$ cat src/rtl/search_and_add_pkg.sv
// Shared types and widths for the search_and_add batch scheduler.
package search_and_add_pkg;

  localparam int KEY_W = 128;
  localparam int VAL_W = 32;
  localparam int REC_W = KEY_W + VAL_W;
  localparam int NUM_W = 8;

  // Scheduler phases: wait for engine init, collect a batch, start it, wait for completion.
  typedef enum logic [1:0] {
    INIT = 2'd0,
    FILL = 2'd1,
    KICK = 2'd2,
    WAIT = 2'd3
  } state_e;

  // Word record as carried on the stream: key in the upper bits, count below.
  typedef struct packed {
    logic [KEY_W-1:0] key;
    logic [VAL_W-1:0] val;
  } rec_t;

endpackage

$ cat src/rtl/search_and_add_sched.sv
// Batch scheduler: forwards word records into the search_and_add input FIFO,
// closes a batch on size, end-of-stream or idle timeout, kicks the engine and
// waits for it to finish before collecting the next batch.
module search_and_add_sched
  import search_and_add_pkg::*;
#(
  parameter int unsigned MAX_BATCH  = 255,
  parameter int unsigned TIMEOUT    = 1024,
  parameter int unsigned KICK_GUARD = 2
) (
  input  logic             clk,
  input  logic             reset,
  input  logic             s_valid,
  input  logic [REC_W-1:0] s_data,
  input  logic             s_last,
  output logic             s_ready,
  input  logic             sa_ready,
  output logic [REC_W-1:0] sa_din,
  output logic             sa_we,
  input  logic             sa_full,
  output logic             sa_kick,
  output logic [NUM_W-1:0] sa_data_num,
  input  logic             sa_busy,
  output logic [31:0]      batch_cnt,
  output logic [31:0]      word_cnt,
  output logic             idle
);

  localparam int TMR_W = (TIMEOUT > 0) ? $clog2(TIMEOUT + 1) : 1;
  localparam int GRD_W = (KICK_GUARD > 0) ? $clog2(KICK_GUARD + 1) : 1;
  localparam logic [TMR_W-1:0] TMO_V = TMR_W'(TIMEOUT);
  localparam logic [GRD_W-1:0] GRD_V = GRD_W'(KICK_GUARD);
  localparam logic [NUM_W-1:0] MAX_V = NUM_W'(MAX_BATCH);

  state_e           state_q, state_d;
  logic [NUM_W-1:0] cnt_q, cnt_d;
  logic [TMR_W-1:0] timer_q, timer_d;
  logic [GRD_W-1:0] guard_q, guard_d;
  logic             close_pending_q, close_pending_d;
  rec_t             sa_din_q, sa_din_d;
  logic             sa_we_q, sa_we_d;
  logic [NUM_W-1:0] sa_data_num_q, sa_data_num_d;
  logic [31:0]      batch_cnt_q, batch_cnt_d;
  logic [31:0]      word_cnt_q, word_cnt_d;
  logic             transfer;

  // Next-state and combinational outputs for the batch FSM.
  always_comb begin
    // NOTE: every signal written here gets a default first so no path can leave one unassigned and infer a latch.
    state_d         = state_q;
    cnt_d           = cnt_q;
    timer_d         = timer_q;
    guard_d         = guard_q;
    close_pending_d = close_pending_q;
    sa_din_d        = sa_din_q;
    sa_we_d         = 1'b0;
    sa_data_num_d   = sa_data_num_q;
    batch_cnt_d     = batch_cnt_q;
    word_cnt_d      = word_cnt_q;
    s_ready         = 1'b0;
    sa_kick         = 1'b0;
    idle            = 1'b0;
    transfer        = 1'b0;

    unique case (state_q)
      INIT: begin
        if (sa_ready) begin
          state_d         = FILL;
          cnt_d           = '0;
          timer_d         = '0;
          close_pending_d = 1'b0;
        end
      end

      FILL: begin
        idle     = (cnt_q == '0);
        s_ready  = !sa_full && (cnt_q < MAX_V) && !close_pending_q;
        transfer = s_valid && s_ready;
        if (transfer) begin
          sa_din_d   = rec_t'(s_data);
          sa_we_d    = 1'b1;
          cnt_d      = cnt_q + 1'b1;
          word_cnt_d = word_cnt_q + 32'd1;
        end
        // Timer measures how long the oldest record of the batch has waited.
        if ((TIMEOUT != 0) && (cnt_q != '0) && !close_pending_q && (timer_q != TMO_V)) begin
          timer_d = timer_q + 1'b1;
        end
        if (transfer && (s_last || (cnt_d == MAX_V))) begin
          close_pending_d = 1'b1;
        end
        // A record accepted in the same cycle still belongs to this batch.
        if ((TIMEOUT != 0) && (cnt_q != '0) && (timer_d == TMO_V)) begin
          close_pending_d = 1'b1;
        end
        // One cycle after closing, the final FIFO write has already gone out.
        if (close_pending_q) begin
          state_d       = KICK;
          sa_data_num_d = cnt_q;
        end
      end

      KICK: begin
        sa_kick     = 1'b1;
        batch_cnt_d = batch_cnt_q + 32'd1;
        guard_d     = '0;
        state_d     = WAIT;
      end

      WAIT: begin
        // The engine may not raise busy immediately, so ignore it for a few cycles.
        if (guard_q != GRD_V) begin
          guard_d = guard_q + 1'b1;
        end else if (!sa_busy) begin
          state_d         = FILL;
          cnt_d           = '0;
          timer_d         = '0;
          close_pending_d = 1'b0;
        end
      end

      default: state_d = INIT;
    endcase
  end

  // State and output registers with synchronous reset.
  always_ff @(posedge clk) begin
    // NOTE: non-blocking assignments so every flop samples the pre-edge value of the others.
    if (reset) begin
      state_q         <= INIT;
      cnt_q           <= '0;
      timer_q         <= '0;
      guard_q         <= '0;
      close_pending_q <= 1'b0;
      sa_din_q        <= '0;
      sa_we_q         <= 1'b0;
      sa_data_num_q   <= '0;
      batch_cnt_q     <= '0;
      word_cnt_q      <= '0;
    end else begin
      state_q         <= state_d;
      cnt_q           <= cnt_d;
      timer_q         <= timer_d;
      guard_q         <= guard_d;
      close_pending_q <= close_pending_d;
      sa_din_q        <= sa_din_d;
      sa_we_q         <= sa_we_d;
      sa_data_num_q   <= sa_data_num_d;
      batch_cnt_q     <= batch_cnt_d;
      word_cnt_q      <= word_cnt_d;
    end
  end

  assign sa_din      = sa_din_q;
  assign sa_we       = sa_we_q;
  assign sa_data_num = sa_data_num_q;
  assign batch_cnt   = batch_cnt_q;
  assign word_cnt    = word_cnt_q;

endmodule

$ cat config.mk
export PLATFORM = asap7
export DESIGN_NAME = search_and_add_sched
export DESIGN_NICKNAME = d
export VERILOG_FILES = /design/src/rtl/search_and_add_pkg.sv /design/src/rtl/search_and_add_sched.sv
export SDC_FILE = /design/constraint.sdc
export NUM_CORES = 1
export LEC_CHECK = 0
export BUFFER_PORTS_ARGS = -buffer_cell BUFx3_ASAP7_75t_R
export CORE_ASPECT_RATIO = 0.9
export CORE_MARGIN = 2
export CORE_UTILIZATION = 35
export CORNER = TC
export DETAILED_ROUTE_END_ITERATION = 10
export GPL_ROUTABILITY_DRIVEN = 0
export GPL_TIMING_DRIVEN = 0
export SYNTH_ARGS = -nofsm -noshare
export SYNTH_HDL_FRONTEND = slang
export SYNTH_SLANG_ARGS = --single-unit
$ cat constraint.sdc
# times in ps, capacitances in fF
create_clock -name clk -period 340 [get_ports clk]
set_clock_uncertainty 15 [all_clocks]
set_input_delay 0 -clock clk [delete_from_list [all_inputs] [get_ports clk]]
set_output_delay 0 -clock clk [all_outputs]
set_load 0.5 [all_outputs]
$ cat asap7_excerpts/config.mk
# Excerpt of asap7/config.mk
# The design's config.mk overrides what is set with ?=.
export DONT_USE_CELLS          = *x1p*_ASAP7* *xp*_ASAP7*
export DONT_USE_CELLS          += SDF* ICG*
export MIN_ROUTING_LAYER       ?= M2
export MIN_CLK_ROUTING_LAYER   ?= M4
export MAX_ROUTING_LAYER       ?= M7
$ cat asap7_excerpts/tech.lef
# Excerpt of asap7/lef/asap7_tech_1x_201209.lef
LAYER M2
  TYPE ROUTING ;
  DIRECTION HORIZONTAL ;
  WIDTH 0.018 ;
  PITCH 0.045 0.036 ;
END M2
LAYER M3
  TYPE ROUTING ;
  DIRECTION VERTICAL ;
  PITCH 0.036 ;
  WIDTH 0.018 ;
END M3
LAYER M4
  TYPE ROUTING ;
  DIRECTION HORIZONTAL ;
  PITCH 0.048 ;
  WIDTH 0.024 ;
END M4
LAYER M5
  TYPE ROUTING ;
  DIRECTION VERTICAL ;
  PITCH 0.048 ;
  WIDTH 0.024 ;
END M5
LAYER M6
  TYPE ROUTING ;
  DIRECTION HORIZONTAL ;
  PITCH 0.064 ;
  WIDTH 0.032 ;
END M6
LAYER M7
  TYPE ROUTING ;
  DIRECTION VERTICAL ;
  PITCH 0.064 ;
  WIDTH 0.032 ;
  TYPE ROUTING ;
  DIRECTION VERTICAL ;
END M7
# Excerpt of asap7/lef/asap7sc7p5t_28_R_1x_220121a.lef
SITE asap7sc7p5t
  CLASS CORE ;
  SIZE 0.054 BY 0.270 ;
END asap7sc7p5t
$ cat asap7_excerpts/setRC.tcl
# Excerpt of asap7/setRC.tcl
# kohm/um and fF/um, for estimates until the routed wires are extracted.
set_layer_rc -layer M2 -resistance 4.62311E-02 -capacitance 1.84542E-01
set_layer_rc -layer M3 -resistance 3.63251E-02 -capacitance 1.53955E-01
set_layer_rc -layer M4 -resistance 2.03083E-02 -capacitance 1.89434E-01
set_layer_rc -layer M5 -resistance 1.93005E-02 -capacitance 1.71593E-01
set_layer_rc -layer M6 -resistance 1.18619E-02 -capacitance 1.76146E-01
set_layer_rc -layer M7 -resistance 1.25311E-02 -capacitance 1.47030E-01
set_wire_rc -signal -resistance 3.23151E-02 -capacitance 1.73323E-01
set_wire_rc -clock -resistance 5.13971E-02 -capacitance 1.44549E-01
$ cat asap7_excerpts/cells.lib
/* Excerpt of the cell library that the flow read, with its values unchanged. Cells: for some kinds
   of gate, the type with the most instances after synthesis (run 1). Some cells of the worst setup
   path after layout (run 1) are included. Some of that path's arcs have their delay table, in full.
   The other tables are samples, cut to their first index points. All files have the units and
   conditions of the first. Everything else is left out. */
/* asap7/lib/NLDM/asap7sc7p5t_INVBUF_RVT_TT_nldm_220122.lib.gz */
library (asap7sc7p5t_INVBUF_RVT_TT_nldm_211120) {
  delay_model : table_lookup;
  capacitive_load_unit (1,ff);
  leakage_power_unit : "1pW";
  time_unit : "1ps";
  voltage_unit : "1V";
  input_threshold_pct_fall : 50;
  input_threshold_pct_rise : 50;
  nom_temperature : 25;
  nom_voltage : 0.7;
  output_threshold_pct_fall : 50;
  output_threshold_pct_rise : 50;
  slew_lower_threshold_pct_fall : 10;
  slew_lower_threshold_pct_rise : 10;
  slew_upper_threshold_pct_fall : 90;
  slew_upper_threshold_pct_rise : 90;
  operating_conditions (PVT_0P7V_25C) {
    process : 1;
    temperature : 25;
    voltage : 0.7;
  }
  cell (INVx1_ASAP7_75t_R) {
    area : 0.04374;
    leakage_power () {
      value : 51.1588;
    }
    pin (Y) {
      direction : output;
      function : "!A";
    }
    pin (A) {
      direction : input;
      capacitance : 0.619928;
    }
  }
}
/* asap7/lib/NLDM/asap7sc7p5t_OA_RVT_TT_nldm_211120.lib.gz */
library (asap7sc7p5t_OA_RVT_TT_nldm_211120) {
  cell (OA211x2_ASAP7_75t_R) {
    area : 0.11664;
    leakage_power () {
      value : 158.446;
    }
    pin (Y) {
      direction : output;
      function : "(A1 * B * C) + (A2 * B * C)";
    }
    pin (A1) {
      direction : input;
      capacitance : 0.488092;
    }
    pin (A2) {
      direction : input;
      capacitance : 0.516908;
    }
    pin (B) {
      direction : input;
      capacitance : 0.393812;
    }
    pin (C) {
      direction : input;
      capacitance : 0.404454;
    }
  }
}
/* asap7/lib/NLDM/asap7sc7p5t_SEQ_RVT_TT_nldm_220123.lib */
library (asap7sc7p5t_SEQ_RVT_TT_nldm_220123) {
  lu_table_template (delay_template_7x7) {
    variable_1 : input_net_transition;
    variable_2 : total_output_net_capacitance;
  }
  power_lut_template (passive_power_template_7x1) {
    variable_1 : input_transition_time;
  }
  cell (DFFHQNx1_ASAP7_75t_R) {
    area : 0.2916;
    leakage_power () {
      value : 229.737;
    }
    pin (QN) {
      direction : output;
      function : "IQN";
      timing () {
        related_pin : "CLK";
        timing_sense : non_unate;
        timing_type : rising_edge;
        cell_fall (delay_template_7x7) {
          index_1 ("5, 10, 20, 40, 80, 160, 320");
          index_2 ("0.72, 1.44, 2.88, 5.76, 11.52, 23.04, 46.08");
          values ( \
            "45.3965, 50.6291, 58.9449, 71.3712, 92.0028, 130.155, 205.035", \
            "47.1353, 52.3665, 60.6831, 73.1098, 93.7363, 131.906, 206.78", \
            "50.4067, 55.6394, 63.9543, 76.3841, 97.0178, 135.181, 210.049", \
            "56.0443, 61.2689, 69.5821, 82.014, 102.663, 140.816, 215.688", \
            "63.7522, 69.0054, 77.3232, 89.7627, 110.403, 148.556, 223.446", \
            "74.2208, 79.4393, 87.7537, 100.194, 120.85, 159.017, 233.905", \
            "88.24, 93.4425, 101.744, 114.199, 134.848, 173.039, 247.907" \
          );
        }
      }
    }
    pin (CLK) {
      direction : input;
      capacitance : 0.474736;
      internal_power () {
        when : "(!D * !QN)";
        fall_power (passive_power_template_7x1) {
          index_1 ("5, 10");
          values ( \
            "0.573837, 0.570405" \
          );
        }
      }
    }
    pin (D) {
      direction : input;
      capacitance : 0.558822;
    }
    ff (IQN,IQNN) {
      clocked_on : "CLK";
      next_state : "!D";
    }
  }
}
/* asap7/lib/NLDM/asap7sc7p5t_SIMPLE_RVT_TT_nldm_211120.lib.gz */
library (asap7sc7p5t_SIMPLE_RVT_TT_nldm_211120) {
  lu_table_template (delay_template_7x7_x1) {
    variable_1 : input_net_transition;
    variable_2 : total_output_net_capacitance;
  }
  cell (AND3x1_ASAP7_75t_R) {
    area : 0.08748;
    pin (Y) {
      direction : output;
      function : "(A * B * C)";
      timing () {
        related_pin : "C";
        timing_sense : positive_unate;
        timing_type : combinational;
        cell_rise (delay_template_7x7_x1) {
          index_1 ("5, 10, 20, 40, 80, 160, 320");
          index_2 ("0.72, 1.44, 2.88, 5.76, 11.52, 23.04, 46.08");
          values ( \
            "23.3016, 27.0503, 33.5195, 45.324, 68.1895, 113.614, 204.341", \
            "24.2844, 28.0267, 34.4878, 46.3021, 69.1707, 114.61, 205.326", \
            "26.0358, 29.7683, 36.2138, 48.0218, 70.8849, 116.319, 207.043", \
            "28.9377, 32.7618, 39.3041, 51.1692, 74.0579, 119.489, 210.214", \
            "33.3822, 37.2865, 43.9505, 56.0574, 79.0223, 124.483, 215.224", \
            "39.6781, 43.7865, 50.6245, 62.7533, 85.8418, 131.498, 222.377", \
            "48.1156, 52.6303, 59.9047, 72.4038, 95.6326, 141.312, 232.267" \
          );
        }
      }
    }
    pin (A) {
      direction : input;
      capacitance : 0.589755;
    }
    pin (B) {
      direction : input;
      capacitance : 0.553015;
    }
    pin (C) {
      direction : input;
      capacitance : 0.55229;
    }
  }
  cell (OR3x1_ASAP7_75t_R) {
    area : 0.08748;
    leakage_power () {
      value : 98.7865;
    }
    pin (Y) {
      direction : output;
      function : "(A) + (B) + (C)";
    }
    pin (A) {
      direction : input;
      capacitance : 0.591509;
    }
    pin (B) {
      direction : input;
      capacitance : 0.553062;
    }
    pin (C) {
      direction : input;
      capacitance : 0.553348;
    }
  }
  cell (OR4x1_ASAP7_75t_R) {
    area : 0.10206;
    pin (Y) {
      direction : output;
      function : "(A) + (B) + (C) + (D)";
      timing () {
        related_pin : "C";
        timing_sense : positive_unate;
        timing_type : combinational;
        cell_fall (delay_template_7x7_x1) {
          index_1 ("5, 10, 20, 40, 80, 160, 320");
          index_2 ("0.72, 1.44, 2.88, 5.76, 11.52, 23.04, 46.08");
          values ( \
            "35.9731, 40.037, 46.6531, 57.6871, 77.3839, 115.103, 189.812", \
            "37.0221, 41.0928, 47.6996, 58.7343, 78.4318, 116.153, 190.878", \
            "39.0437, 43.1296, 49.7185, 60.7637, 80.4681, 118.192, 192.902", \
            "42.902, 46.9748, 53.553, 64.5761, 84.3151, 121.999, 196.723", \
            "48.9047, 53.1594, 59.9944, 71.2785, 91.1183, 128.847, 203.599", \
            "57.799, 62.252, 69.3914, 80.9664, 101.113, 139.253, 214.079", \
            "72.4638, 77.395, 85.0351, 97.0847, 117.632, 155.857, 231.049" \
          );
        }
      }
    }
    pin (A) {
      direction : input;
      capacitance : 0.596175;
    }
    pin (B) {
      direction : input;
      capacitance : 0.551855;
    }
    pin (C) {
      direction : input;
      capacitance : 0.547777;
    }
    pin (D) {
      direction : input;
      capacitance : 0.567232;
    }
  }
}
# After elaboration in Yosys (flattened, before gate mapping)
# Index checks and enable logic that the tools add are counted.
dict set report word_totals {
  regBits 257
  latchBits 0
  ramBits 0
  mem_bits_ro 0
  inputBits 167
  out_inout_bits 236
  elab_cells 82
  n_memories 0
}
dict set report op_classes {
  add_sub_neg 5
  multipliers 0
  div 0
  magnitude_cmp 1
  n_eq_ne 13
  shifts 0
  n_mux 29
  n_bitwise 1
  reduce_logical 22
}
# op count
set op_table {}
lappend op_table {{32-bit by 1-bit adder with 32-bit output, second input constant} 2}
lappend op_table {{11-bit 2-to-1 mux} 5}
lappend op_table {{8-bit 2-to-1 mux} 5}
lappend op_table {{11-bit case mux with 3 select lines} 1}
lappend op_table {{8-bit case mux with 3 select lines} 1}
lappend op_table {{2-bit inequality test, second input constant} 6}
lappend op_table {{11-bit by 1-bit adder with 11-bit output, second input constant} 1}
lappend op_table {{11-bit == test, second input constant} 1}
lappend op_table {{11-bit inequality test, second input constant} 1}
lappend op_table {{2-bit 2-to-1 mux} 5}
lappend op_table {{1-bit 2-to-1 mux} 9}
lappend op_table {{8-bit by 1-bit adder with 8-bit output, second input constant} 1}
lappend op_table {{8-bit == test, second input constant} 1}
lappend op_table {{8-bit zero test} 1}
lappend op_table {{8-bit less-than comparator, second input constant} 1}
lappend op_table {{2-bit case mux with 4 select lines} 1}
lappend op_table {{4-bit AND reduction} 2}
lappend op_table {{8-bit nonzero test} 1}
lappend op_table {{1-bit logical AND} 7}
lappend op_table {{2-bit AND reduction} 3}
lappend op_table {{5-bit AND reduction} 1}
lappend op_table {{2-bit == test, second input constant} 2}
lappend op_table {{2-bit case mux with 2 select lines} 1}
lappend op_table {{3-bit inequality test, second input constant} 1}
lappend op_table {{10 further kinds} 11}

# Logic depth before layout (Yosys ltp)
# Gate-level depths: netlist (run 1).
dict set report logic_depth {
  depth_word 12
  depth_mapped 8
}

# Least setup slack after synthesis (run 1)
# Ideal clock, no wire load.
dict set report synth_path {
  path_kind {register -> register}
  startpoint {reg batch_cnt_q[12], in the netlist batch_cnt[12]}
  endpoint {reg batch_cnt_q[25], in the netlist batch_cnt[25]}
  setup_ps 14.9
  arrival_time_ps 315.1
  path_slack_ps -5.0
  path_stages_with_launch 8
  n_path_buf 1
  period_less_slack_ps 345.0
  cell_sequence {DFFHQNx1 OR5x1 OR5x1 OR4x1 BUFx6f OR4x1 XNOR2x1 AND2x4}
}
dict set report synth_via {
  elab_chain_cells 1
}
# item line_no
set synth_rtl {}
lappend synth_rtl {{start, declared} search_and_add_sched.sv:43} ;# logic [31:0] batch_cnt_q, batch_cnt_d;
lappend synth_rtl {{start signal, assigned} search_and_add_sched.sv:149} ;# batch_cnt_q <= batch_cnt_d;
lappend synth_rtl {{32-bit by 1-bit adder with 32-bit output} search_and_add_sched.sv:105} ;# batch_cnt_d = batch_cnt_q + 32'd1;
# No other way between the ends.
# A chain may end at the register's enable or synchronous reset.

# Worst setup path in the final report (run 1)
dict set report layout_path {
  startpoint {reg batch_cnt_q[13], in the netlist batch_cnt[13]}
  endpoint {reg batch_cnt_q[24], in the netlist batch_cnt[24]}
}
# The elaborated chain is that of the path after synthesis.

# The excerpt's cells in the synthesized netlist (run 1)
# lib_cell count total_area_um2
set synth_cells_by_type {}
lappend synth_cells_by_type {INVx1 258 11.285}
lappend synth_cells_by_type {DFFHQNx1 257 74.941}
lappend synth_cells_by_type {OR3x1 205 17.933}
lappend synth_cells_by_type {OA211x2 178 20.762}
lappend synth_cells_by_type {AND3x1 40 3.499}
lappend synth_cells_by_type {OR4x1 28 2.858}
lappend synth_cells_by_type {{other types (22)} 322 31.507}
lappend synth_cells_by_type {{all cells} 1288 162.786}

# Worst setup path after layout (run 1), arc by arc
# Loads are pin plus wire capacitance. Wire resistance can move a delay away from a plain table lookup.
dict set report layout_launch {
  path_kind {register -> register}
  launch_clock_arrival_ps 88.6
}
# lib_cell pins edge_in_out input_wire_delay_ps input_slew_ps load_fF cell_delay_ps out_arrival_ps
set layout_arcs {}
lappend layout_arcs {DFFHQNx1 {CLK -> QN} {rise -> fall} 0.0 17.9 2.20 59.2 147.8}
lappend layout_arcs {OR5x1 {D -> Y} {fall -> fall} 0.1 30.9 1.29 53.3 201.2}
lappend layout_arcs {OR5x1 {A -> Y} {fall -> fall} 0.1 20.5 0.69 39.6 241.0}
lappend layout_arcs {OR4x1 {C -> Y} {fall -> fall} 0.1 15.9 2.32 46.2 287.2}
lappend layout_arcs {BUFx6f {A -> Y} {fall -> fall} 0.3 26.2 4.93 24.6 312.0}
lappend layout_arcs {BUFx6f {A -> Y} {fall -> fall} 0.2 11.1 3.26 18.3 330.5}
lappend layout_arcs {OR3x1 {A -> Y} {fall -> fall} 0.4 8.6 1.74 31.3 362.2}
lappend layout_arcs {NAND2x1 {B -> Y} {fall -> rise} 0.1 19.8 0.63 12.8 375.1}
lappend layout_arcs {AND3x1 {C -> Y} {rise -> rise} 0.1 20.6 0.60 25.5 400.7}
dict set report layout_capture {
  arrival_time_ps 400.7
  required_time_ps 403.1
  path_slack_ps 2.4
}

==> run summary, run 1 <==
GRT Overall Usage -> 0.0941
# fillers -> 2085
Fmax -> 2960 MHz
CTS root buffer -> BUFx8
Final setup violation count -> 0
Max-slew violation total from the final report -> 0
Drt pass-1 iters -> 4
Seq. cell area -> 75.0 µm²
Synth warn -> 1
Rel. slew slack -> 0.746
Global-route wire length before repair -> 7850 µm
HP Class -> input pin to flop
CP startpoint kind -> flop
Die height -> 24.5 µm
Power Dens Cells -> 7900 nW/µm²
Via/cell ratio -> 6.66
Net Switching -> 510 µW
CP cell instances -> OR5x1 > OR5x1 > OR4x1 > BUFx6f > BUFx6f > OR3x1 > NAND2x1 > AND3x1
Row count -> 75
CTS tree -> done
Critical path peak fanout -> 6
Seq/Total Area, Yosys -> 0.460
Worst-Skew Late Latency -> 88 ps
CP bufs+invs -> 2
Fraction of layout cells with a size suffix above 1 -> 0.615
Seq pwr share -> 0.461
Largest net degree at the start of global routing -> 24
Arrival @ worst endpoint -> 401 ps
Hold_ws -> 4.65 ps
CORE AREA -> 459 µm²
Vias -> 17100
DRC Markers -> 0
H-tree lvl count -> 1
DPL Wire Length -> 3880 µm
Max_cap viols -> 0
Congestion Overflow GR -> 0
Syn_nets -> 1455
Most frequent cells in the layout -> 721 x BUFx2, 458 x BUFx3, 256 x INVx1, 256 x DFFHQNx1, 204 x OR3x1
Setup TNS -> 0 ps
Clk pin slew, worst setup/hold paths -> 18 ps
Worst path slowest cell -> DFFHQNx1
Die Wd -> 26.7 µm
Worst Max-Slew Pin Slew -> 81.3 ps
Critical path type -> flop to flop
Initial DRC count -> 321
Pleak -> 290 nW
Worst vdd ir -> 0.00377 V
Sw Share -> 0.246
Longest Clk Path Bufs -> 3
Delay-heaviest family, CP -> simple AND/OR/NAND/NOR gates
Data required, critical path -> 403 ps
Synthesized flop and latch total -> 257
Hold Vio Cnt, Final -> 0
Internal Power -> 1.56 mW
WL/cell -> 2.34 µm
Status -> completed
Port Buffers -> 402
RSZ-0062 raised after global routing -> yes
Clock group share of total power -> 0.359
CP endpoint kind -> flop
Post-route cell area -> 262 µm²
Area Growth Syn to Fin -> 61.1%
Tmin final -> 338 ps
Ports -> 403
Vias in the first global route -> 14000
Multi-input logic area -> 69.8 µm²
Comb pwr share -> 0.179
TritonCTS buffer count -> 17
Post-placement cell area -> 202 µm²
Fin crit share -> 0.993
Final net count -> 2571
WL final -> 6000 µm
Yosys cell types -> 28
Die Footprint -> 654 µm²
Synthesized area -> 163 µm²
Most common cell after layout, fill and taps aside -> BUFx2
Design Power -> 2.07 mW
Largest stage delay, worst path -> 59 ps
Antenna Cells -> 0
Initial Util -> 0.354
Post-DRT Antenna Nets -> 0
Avg Inst Size Synth -> 0.126 µm²
Clock Sinks -> 257
Mapped Cells -> 1288
## power groups by stage
stage	registers [mW]	logic, mW	clock network (mW)
2_1_floorplan	0.986	0.121	0
3_3_place_gp	0.987	0.236	0
3_5_place_dp	0.987	0.236	0
4_1_cts	0.957	0.310	0.753
5_1_grt	0.954	0.386	0.776
6_report	0.956	0.371	0.744
## timing repair
item                                   4_1_cts  5_1_grt
pin swaps                                   12       10
setup buffers                               23       12
gates cloned                                 0        0
endpoints found under the hold margin      186      172
hold buffers                               379      282
setup endpoints to repair                  113       97
gates resized for setup                     42       28
## kinds of logic (layout without fill, tap and decap cells)
| kind of cell | count (synthesis) | in the layout | synth area share |
|---|---|---|---|
| and+or+nand+nor | 394 | 394 | 0.220 |
| buffers and inverters | 355 | 1482 | 0.113 |
| DFF | 257 | 257 | 0.460 |
| AOI/OAI and AO/OA | 256 | 256 | 0.181 |
| xor gates and xnor gates | 26 | 26 | 0.0260 |
## tightest hold or removal path, cell delays in order
cell     delay, ps
BUFx2           15
BUFx3           16
BUFx2           17
INVx1           10
OA21x2          19
OR3x1           17
AOI21x1          9
AO21x1          18
## stage by stage
step	util	std cells	worst slack (ps)
floorplan	-	1288	0.0374
CTS	0.522	2272	-1.34
global route	0.571	2565	-4.45
finish	0.571	2565	2.44
detailed placement	0.441	1840	-40.4
global placement	0.441	1840	-39.5
## area by class of cell
class / instances / share of cell area
flip-flops and latches: 257 / 0.286
repair buffers: 1098 / 0.330
clock inverters: 8 / 0.00406
inverters: 258 / 0.0431
plain buffers: 96 / 0.0316
multi-input cells: 676 / 0.266
well taps: 150 / 0.0167
clock buffers: 22 / 0.0229
## per-layer routing
metal / track usage / vias to the layer above / wire length, µm
M1: - / 6560 / -
M2: 0.204 / 8871 / 2080
M3: 0.184 / 1318 / 2800
M4: 0.0359 / 330 / 662
M5: 0.0383 / 0 / 455
M6: 0 / 0 / 0
M7: 0 / - / 0
## sequential cells by signal, summed over array words and instances (netlist names)
name	count
state_q	2
word_cnt	32
sa_data_num	8
batch_cnt	32
close_pending_q	1
guard_q	2
timer_q	11
cnt_q	8
sa_din	160
sa_we	1
## path summary, 6_finish.rpt
check / from / slack (ps) / cells after the start / to
worst min-delay path: s_last / 5 / 8 / close_pending_q
worst min register to register: cnt_q[7] / 48 / 1 / cnt_q[7]
worst max register to register: batch_cnt[13] / 2 / 8 / batch_cnt[24]
worst max-delay path: batch_cnt[13] / 2 / 8 / batch_cnt[24]
## cell usage after synthesis, drive strengths merged
| cell | number | area share |
|---|---|---|
| AOI22 | 1 | 0.00090 |
| AOI211 | 4 | 0.0043 |
| AO21 | 23 | 0.012 |
| NOR2 | 12 | 0.0064 |
| BUF | 97 | 0.044 |
| AO32 | 1 | 0.00072 |
| AND3 | 40 | 0.021 |
| DFFHQN | 257 | 0.46 |
| OR2 | 18 | 0.0097 |
| AOI21 | 13 | 0.0093 |
| AND2 | 30 | 0.017 |
| OR5 | 17 | 0.012 |
| AND5 | 2 | 0.0014 |
| OA211 | 178 | 0.13 |
| NOR3 | 1 | 0.00099 |
| OA21 | 8 | 0.0050 |
| XNOR2 | 26 | 0.026 |
| OAI22 | 2 | 0.0018 |
| NAND2 | 34 | 0.018 |
| OR4 | 28 | 0.018 |
| OR3 | 205 | 0.11 |
| AND4 | 7 | 0.0044 |
| INV | 258 | 0.069 |
| OAI21 | 26 | 0.019 |
No activity file was read; power rests on OpenSTA's default activity.
==> inputs of run 2 (changes only) <==
--- a/config.mk
+++ b/config.mk
@@ -5,14 +5,17 @@
 export SDC_FILE = /design/constraint.sdc
 export NUM_CORES = 1
 export LEC_CHECK = 0
+export ABC_AREA = 1
 export BUFFER_PORTS_ARGS = -buffer_cell BUFx3_ASAP7_75t_R
 export CORE_ASPECT_RATIO = 0.9
 export CORE_MARGIN = 2
-export CORE_UTILIZATION = 35
+export CORE_UTILIZATION = 48
 export CORNER = TC
 export DETAILED_ROUTE_END_ITERATION = 10
 export GPL_ROUTABILITY_DRIVEN = 0
 export GPL_TIMING_DRIVEN = 0
+export MAX_ROUTING_LAYER = M5
+export PLACE_DENSITY = 0.78
 export SYNTH_ARGS = -nofsm -noshare
 export SYNTH_HDL_FRONTEND = slang
 export SYNTH_SLANG_ARGS = --single-unit
==> run 2 against run 1 <==
The run now ends with hold timing, setup timing unresolved. Synthesized cell count is 12% higher. Power is 21% higher. Flip-flop and latch count stayed put. Die area is 17% lower. Sequential share of layout area is 3.1 points lower. Global-route usage is 6.9 points higher. Combinational power is 97% higher. Utilization is 25 points higher. Worst setup slack worse by 3.7 ps. Non-clock buffer count is 214 higher. Final area is 12% higher. Worst hold slack worse by 66 ps.
==> run summary, run 2 <==
Worst r2r dst -> sa_din[25]
Pleak -> 312 nW (+7.5%)
Clock Sinks -> 257 (unchanged)
WL M4 -> 1140 µm (+73%)
Most common cell in the synthesized netlist -> OA21x2
DRT M2 WL -> 2290 µm (+10%)
Synth warn -> 1 (unchanged)
Final net count -> 2978 (+16%)
Most frequent cells in the layout -> 961 x BUFx2, 448 x BUFx3, 350 x OA21x2, 283 x INVx1, 254 x DFFHQNx1
CTS root buffer -> BUFx4
Largest net degree at the start of global routing -> 16 (-33%)
Hold-critical path endpoint -> sa_din[44]
CP endpoint kind -> flop
Final setup violation count -> 3 (+3)
Most common cell after layout, fill and taps aside -> BUFx2
GRT Overall Usage -> 0.163 (+0.0690)
DRC Markers -> 0 (unchanged)
Mapped Cells -> 1446 (+12%)
Setup TNS -> -1.90 ps (-1.90 ps)
Global-route wire length before repair -> 8730 µm (+11%)
Reg-to-reg setup timing slack -> -1 ps (-4 ps)
Hold path depth -> 4 (-4)
Tmin final -> 341 ps (+3.68 ps)
Post-synth top cells -> 350 x OA21x2, 287 x INVx1, 257 x DFFHQNx1
Arrival @ worst endpoint -> 416 ps (+15 ps)
DPL Wire Length -> 4030 µm (+3.8%)
Synthesized area -> 178 µm² (+9.1%)
RR Startpoint -> cnt_q[4]
Main combinational cell family by area after synthesis -> compound AO/OA/AOI/OAI gates
Yosys top cell by area -> DFFHQNx1
Final WS setup -> -1.24 ps (-3.68 ps)
WL M3 -> 3660 µm (+31%)
Antenna Cells -> 0 (unchanged)
Async SR Flop Fraction -> 0 (unchanged)
Status -> complete, but fails checks
Hold_ws -> -61.5 ps (-66.2 ps)
Die height -> 22.2 µm (-9.1%)
Compound-Gate Fraction of Synth Area -> 0.281 (+0.100)
Critical path type -> flop to flop
Clk pin slew, worst setup/hold paths -> 17 ps (about the same)
Seq/Total Area, Yosys -> 0.422 (-0.0382)
Adder-cell share of the synthesized area -> 0 (unchanged)
Die Footprint -> 540 µm² (-17%)
Fin crit share -> 1.00 (+0.0108)
Hold Vio Cnt, Final -> 21 (+21)
Largest stage delay, worst path -> 54 ps (-5 ps)
TritonCTS buffer count -> 31 (+14)
Longest Clk Path Bufs -> 3 (unchanged)
Area Growth Syn to Fin -> 65.6%
Avg Inst Size Synth -> 0.123 µm² (-2.9%)
Worst vdd ir -> 0.00472 V (+25%)
WL/cell -> 2.61 µm (+11%)
Post-DRT Antenna Nets -> 0 (unchanged)
Initial Util -> 0.493 (+0.139)
Worst Max-Slew Pin Slew -> 93.7 ps (+12.4 ps)
CP startpoint kind -> flop
Max_cap viols -> 0 (unchanged)
Ports -> 403 (unchanged)
Critical path peak fanout -> 10 (+4)
Max FFs per register -> 160 (unchanged)
Vias in the first global route -> 15500 (+11%)
Data required, critical path -> 414 ps (+11 ps)
Rel. slew slack -> 0.707 (-0.0387)
Failing checks -> hold timing, setup timing
Port Buffers -> 401 (-0.25%)
CP cell instances -> BUFx6f > NOR2x2 > NAND2x2 > INVx2 > AOI21x1 > NAND2x2 > NOR2x2 > BUFx6f > BUFx3 > OA21x2 > OA21x2
Yosys top cell area share -> 0.422 (-0.0382)
Xor/xnor share of the synthesized area -> 0.00813 (-0.0178)
Worst-Skew Late Latency -> 107 ps (+19 ps)
CTS tree -> done
Top_reg_cell synth -> DFFHQNx1
Dominant cells by area after synthesis -> DFFHQNx1 42%, OA21x2 20%, INVx1 7.1%
Initial DRC count -> 306 (-4.7%)
Congestion Overflow GR -> 0 (unchanged)
HP Class -> input pin to flop
Simple-Gate Fraction of Synth Area -> 0.183 (-0.0368)
Row count -> 66 (-12%)
Fmax -> 2930 MHz (-1.1%)
Synthesized flop and latch total -> 257 (unchanged)
Drt pass-1 iters -> 4 (unchanged)
Power Dens Cells -> 8530 nW/µm² (+8.1%)
Syn_nets -> 1613 (+11%)
Hold Startpoint -> s_data[44]
Via/cell ratio -> 6.77 (+1.6%)
RSZ-0062 raised after global routing -> yes
Fraction of layout cells with a size suffix above 1 -> 0.670 (+0.0548)
WL final -> 7730 µm (+29%)
Max-slew violation total from the final report -> 0 (unchanged)
Yosys cell types -> 32 (+14%)
Vias -> 20100 (+17%)
CORE AREA -> 360 µm² (-22%)
Die Wd -> 24.3 µm (-9.2%)
H-tree lvl count -> 1 (unchanged)
R2R depth -> 11 (+3)
Worst path slowest cell -> DFFHQNx1
-- run 2: changes by cell type after synthesis, moves of 35 or more --
| cell | change |
|---|---|
| NAND2x1 | +61 |
| OR3x1 | -197 |
| BUFx2 | -35 |
| OA211x2 | -167 |
| OA21x2 | +342 |
| NOR2x1 | +85 |
-- run 2: worst max-delay path by stage --
stage | start | endpoint | slack [ps]
final | cnt_q[4] | sa_din[25] | -1
after global routing | cnt_q[4] | word_cnt[15] | -10
after CTS | cnt_q[4] | sa_din[54] | 0.05
after detailed placement | cnt_q[1] | sa_din[47] | -57
after global placement | cnt_q[1] | sa_din[34] | -52
after floorplan | cnt_q[1] | word_cnt[15] | -0.2
-- run 2: timing repair --
item / in CTS / in global routing
gates cloned: 0 / 1
hold buffers: 411 / 496
setup buffers: 13 / 10
endpoints found under the setup margin: 207 / 176
hold endpoints to repair: 220 / 151
pin swaps: 5 / 4
resized for setup: 18 / 25
-- run 2: area by class of cell --
type                    count  area [µm²]
repair buffers           1332         104
multi-input cells         821        84.6
flip-flops and latches    257        75.0
fillers                  1352        65.9
inverters                 292        12.9
clock buffers              55        7.65
plain buffers              76        6.39
well taps                 132        3.85
clock inverters             1      0.0729
-- run 2: power by group --
| group | switching (mW) | internal (mW) | total (mW) |
|---|---|---|---|
| Clock | 0.340 | 0.406 | 0.746 |
| Combinational | 0.327 | 0.403 | 0.731 |
| Sequential | 0.0297 | 1.00 | 1.03 |
| Total | 0.697 | 1.81 | 2.51 |
-- run 2: through the flow --
stage / cells / utilization / setup slack (ps) / total power [mW] / area, µm²
after floorplan: 1446 / - / -0.172 / 1.36 / 178
after global placement: 1979 / 0.602 / -52.0 / 1.54 / 217
after detailed placement: 1979 / 0.602 / -56.8 / 1.54 / 217
after CTS: 2459 / 0.711 / 0.0464 / 2.35 / 256
after global routing: 2966 / 0.817 / -10.3 / 2.55 / 294
final: 2966 / 0.817 / -1.24 / 2.51 / 294
-- run 2: worst max-delay path: cells and delay by family (launching register included) --
| family | cells | cell delay [ps] |
|---|---|---|
| DFF | 1 | 54 |
| and+or+nand+nor | 4 | 77 |
| AOI/OAI and AO/OA | 3 | 72 |
| buffers and inverters | 4 | 98 |
-- run 2: logic make-up after synthesis --
logic type                count (synthesis)
AOI/OAI and AO/OA                       474
and+or+nand+nor                         338
xor gates and xnor gates                  9
DFF                                     257
buffers and inverters                   368
-- run 2: routing by layer --
metal | GRT usage | part of all wire | vias to the layer above
M1 | - | - | 7335
M3 | 0.252 | 0.47 | 1931
M7 | - | 0 | -
M2 | 0.269 | 0.30 | 10300
M4 | 0.0493 | 0.15 | 477
M5 | 0.0414 | 0.082 | 0
M6 | - | 0 | 0
==> inputs of run 3 (changes only) <==
--- a/config.mk
+++ b/config.mk
@@ -15,7 +15,8 @@
 export GPL_ROUTABILITY_DRIVEN = 0
 export GPL_TIMING_DRIVEN = 0
 export MAX_ROUTING_LAYER = M5
-export PLACE_DENSITY = 0.78
+export PLACE_DENSITY_LB_ADDON = 0.2
+export RECOVER_POWER = 25
 export SYNTH_ARGS = -nofsm -noshare
 export SYNTH_HDL_FRONTEND = slang
 export SYNTH_SLANG_ARGS = --single-unit
==> constraint.sdc (replaced) <==
# times in ps, capacitances in fF
create_clock -name clk -period 340 [get_ports clk]
set_clock_uncertainty 15 [all_clocks]
set_input_delay 0 -clock clk [delete_from_list [all_inputs] [get_ports clk]]
set_output_delay 0 -clock clk [all_outputs]
set_load 2 [all_outputs]
==> run 3 against run 2 <==
The flow finishes with violations (hold timing). Routed wire length decreased by 0.74%. Worst setup slack improved by 1.4 ps. Non-clock buffer count increased by 25. Global-route usage down 0.27 points. Critical endpoint is now sa_din[130]. Highest routed layer unchanged. Die area unchanged. Final area rose by 0.27%.
==> run summary, run 3 (synthesis gave the netlist of run 2 again) <==
CORE AREA -> 360 µm² (unchanged)
DRC Markers -> 0 (unchanged)
Worst-Skew Late Latency -> 106 ps (about the same)
CP cell instances -> NOR2x2 > AND2x4 > AOI21x1 > NAND2x2 > NOR2x2 > BUFx3 > BUFx2 > OA21x2 > OA21x2
Max-slew violation total from the final report -> 0 (unchanged)
WL/cell -> 2.56 µm (-1.6%)
Critical path peak fanout -> 10 (unchanged)
Worst vdd ir -> 0.00346 V (-27%)
Status -> complete, but fails checks
Global-route wire length before repair -> 8590 µm (-1.6%)
Final WS setup -> 0.122 ps (+1.36 ps)
Worst path slowest cell -> DFFHQNx2
DPL Wire Length -> 3950 µm (-2.0%)
Setup TNS -> 0 ps (+1.90 ps)
Final net count -> 3003 (+0.84%)
CTS root buffer -> BUFx4
Internal Power -> 1.81 mW (about the same)
Arrival @ worst endpoint -> 417 ps (about the same)
Ports -> 403 (unchanged)
Hold_ws -> -62.8 ps (-1.32 ps)
# fillers -> 1373 (+1.6%)
RSZ-0062 raised after global routing -> yes
Design Power -> 2.54 mW (+1.4%)
Most common cell after layout, fill and taps aside -> BUFx2
Die Wd -> 24.3 µm (unchanged)
Vias -> 20300 (+1.4%)
Clock Sinks -> 257 (unchanged)
Max FFs per register -> 160 (unchanged)
Post-DRT Antenna Nets -> 0 (unchanged)
CTS tree -> done
CP endpoint kind -> flop
Setup WS pre-CTS -> -54.8 ps (+2.06 ps)
Max_cap viols -> 0 (unchanged)
Seq. cell area -> 75.0 µm² (about the same)
Rel. slew slack -> 0.754 (+0.0465)
TritonCTS buffer count -> 31 (unchanged)
Power Dens Cells -> 8630 nW/µm² (+1.1%)
Clk pin slew, worst setup/hold paths -> 18 ps (about the same)
Initial DRC count -> 318 (+3.9%)
Seq pwr share -> 0.406 (-0.005)
Drt pass-1 iters -> 4 (unchanged)
Area Growth Syn to Fin -> 66.1%
Largest net degree at the start of global routing -> 16 (unchanged)
WL M4 -> 1110 µm (-2.6%)
Die Footprint -> 540 µm² (unchanged)
Hold Vio Cnt, Final -> 20 (-4.8%)
Critical path type -> flop to flop
Via/cell ratio -> 6.80 (+0.50%)
Final setup violation count -> 0 (-3)
Tmin final -> 340 ps (-1.36 ps)
Data required, critical path -> 417 ps (+2 ps)
Multi-input logic area -> 84.6 µm² (about the same)
Placed insts -> 1979 (unchanged)
Failing checks -> hold timing
Congestion Overflow GR -> 0 (unchanged)
Net Switching -> 732 µW (+5.0%)
Fin crit share -> 1.00 (-0.00401)
HP Class -> input pin to flop
Clock group share of total power -> 0.295 (-0.002)
GRT Overall Usage -> 0.160 (-0.00273)
WL M3 -> 3810 µm (+4.2%)
H-tree lvl count -> 1 (unchanged)
Pleak -> 310 nW (-0.65%)
Antenna Cells -> 0 (unchanged)
Worst Max-Slew Pin Slew -> 78.8 ps (-14.9 ps)
WL final -> 7670 µm (-0.74%)
Most frequent cells in the layout -> 1058 x BUFx2, 382 x BUFx3, 350 x OA21x2, 284 x INVx1, 253 x DFFHQNx1
Fin util -> 0.819 (+0.00219)
Initial Util -> 0.493 (unchanged)
Fmax -> 2940 MHz (+0.40%)
Finished Layout Cells -> 2993 (+0.91%)
Die height -> 22.2 µm (unchanged)
Sw Share -> 0.288 (+0.00996)
Longest Clk Path Bufs -> 3 (unchanged)
Largest stage delay, worst path -> 63 ps (+9 ps)
DRT M2 WL -> 2210 µm (-3.5%)
Row count -> 66 (unchanged)
Comb pwr share -> 0.300 (+0.009)
Port Buffers -> 401 (unchanged)
CP startpoint kind -> flop
Fraction of layout cells with a size suffix above 1 -> 0.673 (+0.00276)
Vias in the first global route -> 15600 (+0.68%)
==> run 3: repair_timing <==
action | CTS | global route
resized for setup | 23 | 11
hold endpoints to repair | 222 | 157
endpoints found under the setup margin | 207 | 180
cloned | 1 | 0
pin swaps | 4 | 12
setup buffers | 17 | 25
hold buffers | 413 | 500
==> run 3: path summary, 6_finish.rpt <==
check                startpoint       endpoint  slack (ps)  depth (start not counted)
hold / removal       s_data[75]     sa_din[75]         -63                          4
setup reg to reg       cnt_q[0]    sa_din[130]         0.1                          9
hold reg to reg   batch_cnt[12]  batch_cnt[12]          45                          1
setup / recovery       cnt_q[0]    sa_din[130]         0.1                          9
==> run 3: metrics by stage <==
stage / area (µm²) / hold slack [ps]
floorplan: 178 / -4.16
finish: 295 / -62.8
global placement: 217 / 10.9
detailed placement: 217 / 11.1
CTS: 257 / -69.2
global route: 295 / -69.4
==> run 3: power by group through the flow <==
stage	registers [mW]	logic [mW]	clock network (mW)
6_report	1.03	0.762	0.750
5_1_grt	1.03	0.780	0.776
4_1_cts	1.03	0.622	0.737
3_5_place_dp	1.06	0.519	0
3_3_place_gp	1.06	0.516	0
2_1_floorplan	1.05	0.340	0
==> run 3: worst max-delay path: cells and delay by family, from the launching register on <==
family,cells,cell delay [ps]
AOI/OAI and AO/OA,3,77
buffers and inverters,2,69
and+or+nand+nor,4,96
DFF,1,63
==> run 3: final cells by class <==
class / count / area share
repair buffers: 1357 / 0.354
clock inverters: 1 / 0.000247
plain buffers: 76 / 0.0215
flip-flops and latches: 257 / 0.254
well taps: 132 / 0.0131
multi-input cells: 821 / 0.287
inverters: 292 / 0.0439
clock buffers: 57 / 0.0262
==> run 3: layer usage <==
metal	up-vias	GRT usage	part of all wire
M3	2066	0.256	0.50
M6	0	-	0
M5	0	0.0402	0.069
M1	7387	-	-
M4	436	0.0526	0.15
M2	10500	0.251	0.29
M7	-	-	0
